$ cat config.mk
export PLATFORM = ihp-sg13g2
export DESIGN_NAME = esfa_result_reporter
export DESIGN_NICKNAME = d
export VERILOG_FILES = /design/src/rtl/esfa_result_reporter.sv
export SDC_FILE = /design/constraint.sdc
export NUM_CORES = 1
export LEC_CHECK = 0
export BUFFER_PORTS_ARGS = -buffer_cell sg13g2_buf_2
export CORE_MARGIN = 25
export CORE_UTILIZATION = 40
export DETAILED_ROUTE_END_ITERATION = 8
export PLACE_DENSITY = 0.54
export SLEW_MARGIN = 10
export SYNTH_ARGS = -nofsm -noshare
export SYNTH_HDL_FRONTEND = slang
export SYNTH_SLANG_ARGS = --single-unit
export TNS_END_PERCENT = 20
$ cat constraint.sdc
create_clock -name clk -period 2 [get_ports clk]
set_clock_uncertainty 0.2 [all_clocks]
set_input_delay 0.6 -clock clk [delete_from_list [all_inputs] [get_ports clk]]
set_output_delay 0.6 -clock clk [all_outputs]
set_load 0.03 [all_outputs]
$ cat src/rtl/esfa_result_reporter.sv
// esfa_result_reporter: watches the ESFA harness completion flags and reports the
// verdict as an ASCII line on an 8N1 UART TX pin. It also drives sticky pass/fail LEDs.
//
//   state | meaning
//   ------+-----------------------------------------------------------
//   IDLE  | waiting for a rising edge on didRun
//   START | start bit (low) of the current byte
//   DATA  | 8 data bits, LSB first
//   STOP  | stop bit (high); then the next byte or DONE
//   DONE  | one cycle: report_done pulse, busy dropped
//
// Every output is registered, so uart_tx goes low on the cycle after the trigger edge.
// Bit periods use a down-counter that is reloaded with CLKS_PER_BIT-1 and advances at zero.
module esfa_result_reporter #(
  parameter int CLKS_PER_BIT = 868,
  parameter int CNT_W        = 16
) (
  input  logic        clk,
  input  logic        reset,
  input  logic        didRun,
  input  logic        wasSuccessful,
  input  logic [31:0] address,
  output logic        uart_tx,
  output logic        busy,
  output logic        report_done,
  output logic        pass_led,
  output logic        fail_led
);

  typedef enum logic [2:0] {IDLE, START, DATA, STOP, DONE} state_t;

  localparam logic [CNT_W-1:0] BIT_LAST = CNT_W'(CLKS_PER_BIT - 1);

  state_t          state, stateNext;
  logic            didRunQ;
  logic            verdictQ, verdictNext;
  logic [31:0]     addrQ, addrNext;
  logic [CNT_W-1:0] clkCnt, clkCntNext;
  logic [2:0]      bitIdx, bitIdxNext;
  logic [3:0]      byteIdx, byteIdxNext;
  logic            txNext, busyNext, doneNext, passNext, failNext;
  logic            trigger;
  logic [3:0]      lastIdx;
  logic [3:0]      nibble;
  logic [7:0]      hexChar;
  logic [7:0]      msgByte;

  // Message byte for the current index, built from the latched verdict and address.
  always_comb begin
    nibble = 4'h0;
    case (byteIdx)
      4'd5:    nibble = addrQ[31:28];
      4'd6:    nibble = addrQ[27:24];
      4'd7:    nibble = addrQ[23:20];
      4'd8:    nibble = addrQ[19:16];
      4'd9:    nibble = addrQ[15:12];
      4'd10:   nibble = addrQ[11:8];
      4'd11:   nibble = addrQ[7:4];
      4'd12:   nibble = addrQ[3:0];
      default: nibble = 4'h0;
    endcase
    hexChar = (nibble < 4'd10) ? {4'h3, nibble} : (8'h37 + {4'h0, nibble});
    lastIdx = verdictQ ? 4'd5 : 4'd14;
    msgByte = 8'h00;
    if (verdictQ) begin
      case (byteIdx)
        4'd0:    msgByte = 8'h50;
        4'd1:    msgByte = 8'h41;
        4'd2:    msgByte = 8'h53;
        4'd3:    msgByte = 8'h53;
        4'd4:    msgByte = 8'h0D;
        4'd5:    msgByte = 8'h0A;
        default: msgByte = 8'h00;
      endcase
    end else begin
      case (byteIdx)
        4'd0:    msgByte = 8'h46;
        4'd1:    msgByte = 8'h41;
        4'd2:    msgByte = 8'h49;
        4'd3:    msgByte = 8'h4C;
        4'd4:    msgByte = 8'h20;
        4'd13:   msgByte = 8'h0D;
        4'd14:   msgByte = 8'h0A;
        default: msgByte = hexChar;
      endcase
    end
  end

  assign trigger = didRun & ~didRunQ & (state == IDLE);

  // Next-state and next-output logic. Defaults hold the current values.
  always_comb begin
    stateNext   = state;
    verdictNext = verdictQ;
    addrNext    = addrQ;
    clkCntNext  = clkCnt;
    bitIdxNext  = bitIdx;
    byteIdxNext = byteIdx;
    txNext      = uart_tx;
    busyNext    = busy;
    doneNext    = 1'b0;
    passNext    = pass_led;
    failNext    = fail_led;
    case (state)
      IDLE: begin
        if (trigger) begin
          stateNext   = START;
          verdictNext = wasSuccessful;
          addrNext    = address;
          byteIdxNext = 4'd0;
          bitIdxNext  = 3'd0;
          clkCntNext  = BIT_LAST;
          txNext      = 1'b0;
          busyNext    = 1'b1;
          if (wasSuccessful) passNext = 1'b1;
          else               failNext = 1'b1;
        end
      end
      START: begin
        if (clkCnt == '0) begin
          stateNext  = DATA;
          clkCntNext = BIT_LAST;
          bitIdxNext = 3'd0;
          txNext     = msgByte[0];
        end else begin
          clkCntNext = clkCnt - CNT_W'(1);
        end
      end
      DATA: begin
        if (clkCnt == '0) begin
          clkCntNext = BIT_LAST;
          if (bitIdx == 3'd7) begin
            stateNext = STOP;
            txNext    = 1'b1;
          end else begin
            bitIdxNext = bitIdx + 3'd1;
            txNext     = msgByte[bitIdx + 3'd1];
          end
        end else begin
          clkCntNext = clkCnt - CNT_W'(1);
        end
      end
      STOP: begin
        if (clkCnt == '0) begin
          if (byteIdx == lastIdx) begin
            stateNext = DONE;
            txNext    = 1'b1;
            busyNext  = 1'b0;
            doneNext  = 1'b1;
          end else begin
            stateNext   = START;
            byteIdxNext = byteIdx + 4'd1;
            clkCntNext  = BIT_LAST;
            txNext      = 1'b0;
          end
        end else begin
          clkCntNext = clkCnt - CNT_W'(1);
        end
      end
      DONE: begin
        stateNext = IDLE;
      end
      default: stateNext = IDLE;
    endcase
  end

  // State and output registers. reset is synchronous and active-low.
  always_ff @(posedge clk) begin
    if (!reset) begin
      state       <= IDLE;
      didRunQ     <= 1'b0;
      verdictQ    <= 1'b0;
      addrQ       <= '0;
      clkCnt      <= '0;
      bitIdx      <= '0;
      byteIdx     <= '0;
      uart_tx     <= 1'b1;
      busy        <= 1'b0;
      report_done <= 1'b0;
      pass_led    <= 1'b0;
      fail_led    <= 1'b0;
    end else begin
      state       <= stateNext;
      didRunQ     <= didRun;
      verdictQ    <= verdictNext;
      addrQ       <= addrNext;
      clkCnt      <= clkCntNext;
      bitIdx      <= bitIdxNext;
      byteIdx     <= byteIdxNext;
      uart_tx     <= txNext;
      busy        <= busyNext;
      report_done <= doneNext;
      pass_led    <= passNext;
      fail_led    <= failNext;
    end
  end

endmodule

==> flow_metrics.py <==
metrics = {
    "status": {
        "outcome": "finished with violations",
        "violations": "fanout limit",
    },
    "worst_setup_path": {
        "start_kind": "flop",
        "crit_path_end_kind": "flop",
        "cp_slowest_cell": "and3_1",
        "worstPathMaxFanout": 8,
        "path_class": "reg2reg",
        "arrival_ns": 1.79,
        "crit_buf_inv": 1,
        "rrSetupSlack_ns": 0.21,
        "crit_path_cell_trace": "nor4_2, and4_2, and3_1, nand2_2, and2_1, buf_1, nand2_1, a21oi_1, nor2_1",
        "crit_family": "simple AND/OR/NAND/NOR gates",
        "crit_required_ns": 2.00,
        "critPathMaxStageDelay_ns": 0.25,
    },
    "synth": {
        "synthCells": 488,
        "syn_area_sq_mm": 0.00706,
        "ys_top_cells_by_area": "dfrbpq_1 45%, nand2_1 9.2%, a21oi_1 8.4%, o21ai_1 4.5%, nor2_1 3.9%",
        "ys_warn_count": 1,
        "synth_top_area_share_pct": 45.1,
        "postSynthAreaPerCell_sq_um": 14.5,
        "synthFlopType": "dfrbpq_1",
        "yosysUniqueCellTypes": 35,
        "yosysTopAreaCell": "dfrbpq_1",
        "synth_seq_cells": 65,
        "seq_area_frac_synth_pct": 45.1,
    },
    "detailed_routing": {
        "wl_metal3_mm": 6.87,
        "num_vias": 3612,
        "drt-vias-per-instance": 5.63,
        "wl_metal2_mm": 7.37,
        "post_drt_wl_per_cell_um": 22.6,
        "drt_wl_total_mm": 14.5,
        "drt_iter0_markers": 156,
        "drcViolationCount": 0,
        "drtAntennaViolNets": 0,
        "dr.pass1.iters": 4,
        "routed-wl-metal4_um": 287,
    },
    "layout": {
        "fillers": 1068,
        "final_nets": 665,
        "layout.cells.non_filler": 642,
        "regArea_sq_mm": 0.00318,
        "utilization_pct": 49.6,
        "drive_gt1_share_pct": 11.5,
        "multiInputGateArea_sq_mm": 0.00341,
        "diodes": 0,
        "area_growth_pct": 19.2,
    },
    "sta": {
        "finalHoldViolations": 0,
        "setup_viol_count_final": 0,
        "setup_tns_ns": 0,
        "finalCritPeriodShare_pct": 89.5,
        "min_period_ns": 1.79,
        "rsz0062_at_grt": "no",
        "fmax_ghz": 0.559,
        "worstMarginPinSlew_ns": 0.306,
        "drv_fanout": 1,
        "slew_headroom_pct": 87.8,
        "slew_viol_final": 0,
    },
    "die": {
        "die_area_sq_mm": 0.0334,
        "initial_core_util_pct": 41.6,
        "taps": 0,
        "io_pins": 41,
        "core_sq_mm": 0.0170,
        "die_w_um": 183,
        "die_h_um": 183,
        "rows": 34,
    },
    "global_route": {
        "grt_max_degree": 17,
        "grt_use_total_pct": 6.06,
        "grt_overflow": 0,
        "grt_pass1_vias": 3777,
        "grt_antenna_before_repair": 0,
        "grt_pass1_wl_mm": 23.5,
    },
    "power": {
        "power.leakage_uw": 0.557,
        "p_per_area_mw_per_mm2": 463,
        "total_power_uw": 3890,
        "vdd_ir_drop_max_v": 0.00675,
    },
    "placed_design": {
        "dpl.hpwl_mm": 11.6,
        "place_congestion": 0.479,
        "placed_cells": 610,
        "io_buffers": 40,
    },
    "clock_tree": {
        "cts_setup_buffers": 0,
        "cts_buffers": 17,
        "cts_tree": "built",
        "path_clk_slew_ns": 0.03,
        "cts-resized-gates": 0,
        "cts.sink_count": 65,
        "h-tree-depth": 4,
        "clockBufferDepth": 2,
        "cts-root-buf": "buf_4",
        "hold_buffers": 0,
        "insertion_delay_ns": 0.33,
    },
    "job": {
        "maxCapViolations": 0,
    },
    "min_path": {
        "min_path_type": "reg2reg",
    },
}
cell usage in the layout (no fill, tap or decap), types with 4 or more instances in the layout:
master	n
nor4_1	7
or2_1	4
buf_1	50
nand2b_1	12
mux2_1	12
nor2b_1	11
and2_1	7
nand2_1	89
and3_1	5
a221oi_1	5
buf_2	45
tiehi	65
nor2_1	38
inv_1	31
nand3_1	22
a22oi_1	14
o21ai_1	35
a21o_1	5
nor3_1	15
dfrbpq_1	65
a21oi_1	65
buf_8	16
where the power goes:
part | internal, uW | switching, uW
clock | 624 | 411
sequential | 1990 | 81.5
combinational | 294 | 490
per-stage QoR:
step	hold WS (ns)	cell area (sq um)	worst slack, ns
global placement	0.0770	7930	0.192
floorplan	0.0587	7520	0.393
CTS	0.0830	8410	0.179
global route	0.0932	8410	0.0435
detailed placement	0.0724	7930	0.148
finish	0.0774	8410	0.210
cell families after synthesis:
kind of cell	share of synthesized area [%]
mux	3.09
xor+xnor	0.206
other cells	0.103
flops	45.1
compound gates	17.1
buf+inv	6.51
simple gates	27.8
Yosys cell counts (2+ instances only):
| library cell | n |
|---|---|
| nand2_2 | 3 |
| nor4_1 | 7 |
| a221oi_1 | 5 |
| a21oi_1 | 65 |
| dfrbpq_1 | 65 |
| nor3_1 | 15 |
| nand2_1 | 89 |
| nand4_1 | 3 |
| buf_4 | 7 |
| nor2b_1 | 11 |
| buf_2 | 7 |
| o21ai_1 | 35 |
| buf_1 | 22 |
| mux2_1 | 12 |
| nand3_1 | 22 |
| nand3b_1 | 3 |
| buf_8 | 2 |
| a22oi_1 | 14 |
| and2_1 | 7 |
| a21o_1 | 5 |
| inv_1 | 16 |
| or2_1 | 4 |
| nor2_1 | 38 |
| nor2_2 | 3 |
| nand2b_1 | 12 |
| and3_1 | 5 |
| and4_1 | 3 |
path summary, 6_finish.rpt:
check / from / end / cells after the start
max reg2reg: clkCnt[0] / clkCnt[7] / 9
min reg2reg: clkCnt[15] / clkCnt[15] / 1
min: clkCnt[15] / clkCnt[15] / 1
max: clkCnt[0] / clkCnt[7] / 9
per-layer routing:
metal   track usage (%)  share of wire, %  up-vias
Metal1                -                 -     1951
Metal2             14.4                51     1617
Metal3             10.3                47       42
Metal4                0               2.0        2
Metal5                0             0.021        -
cell type report:
type                       count  area share (%)
multi-input combinational    368            40.5
tie                           65            5.61
clock buffer                  17            4.66
clock inverter                15           0.971
timing repair buffer          96            9.34
sequential                    65            37.9
inverter                      16            1.04
sequential cells by signal, summed over array words and instances (netlist names):
register     cells
bitIdx           3
byteIdx          4
didRunQ          1
verdictQ         1
clkCnt          16
fail_led         1
uart_tx          1
pass_led         1
state            3
report_done      1
addrQ           32
busy             1
Note: power is estimated with default switching activity, not from simulation.
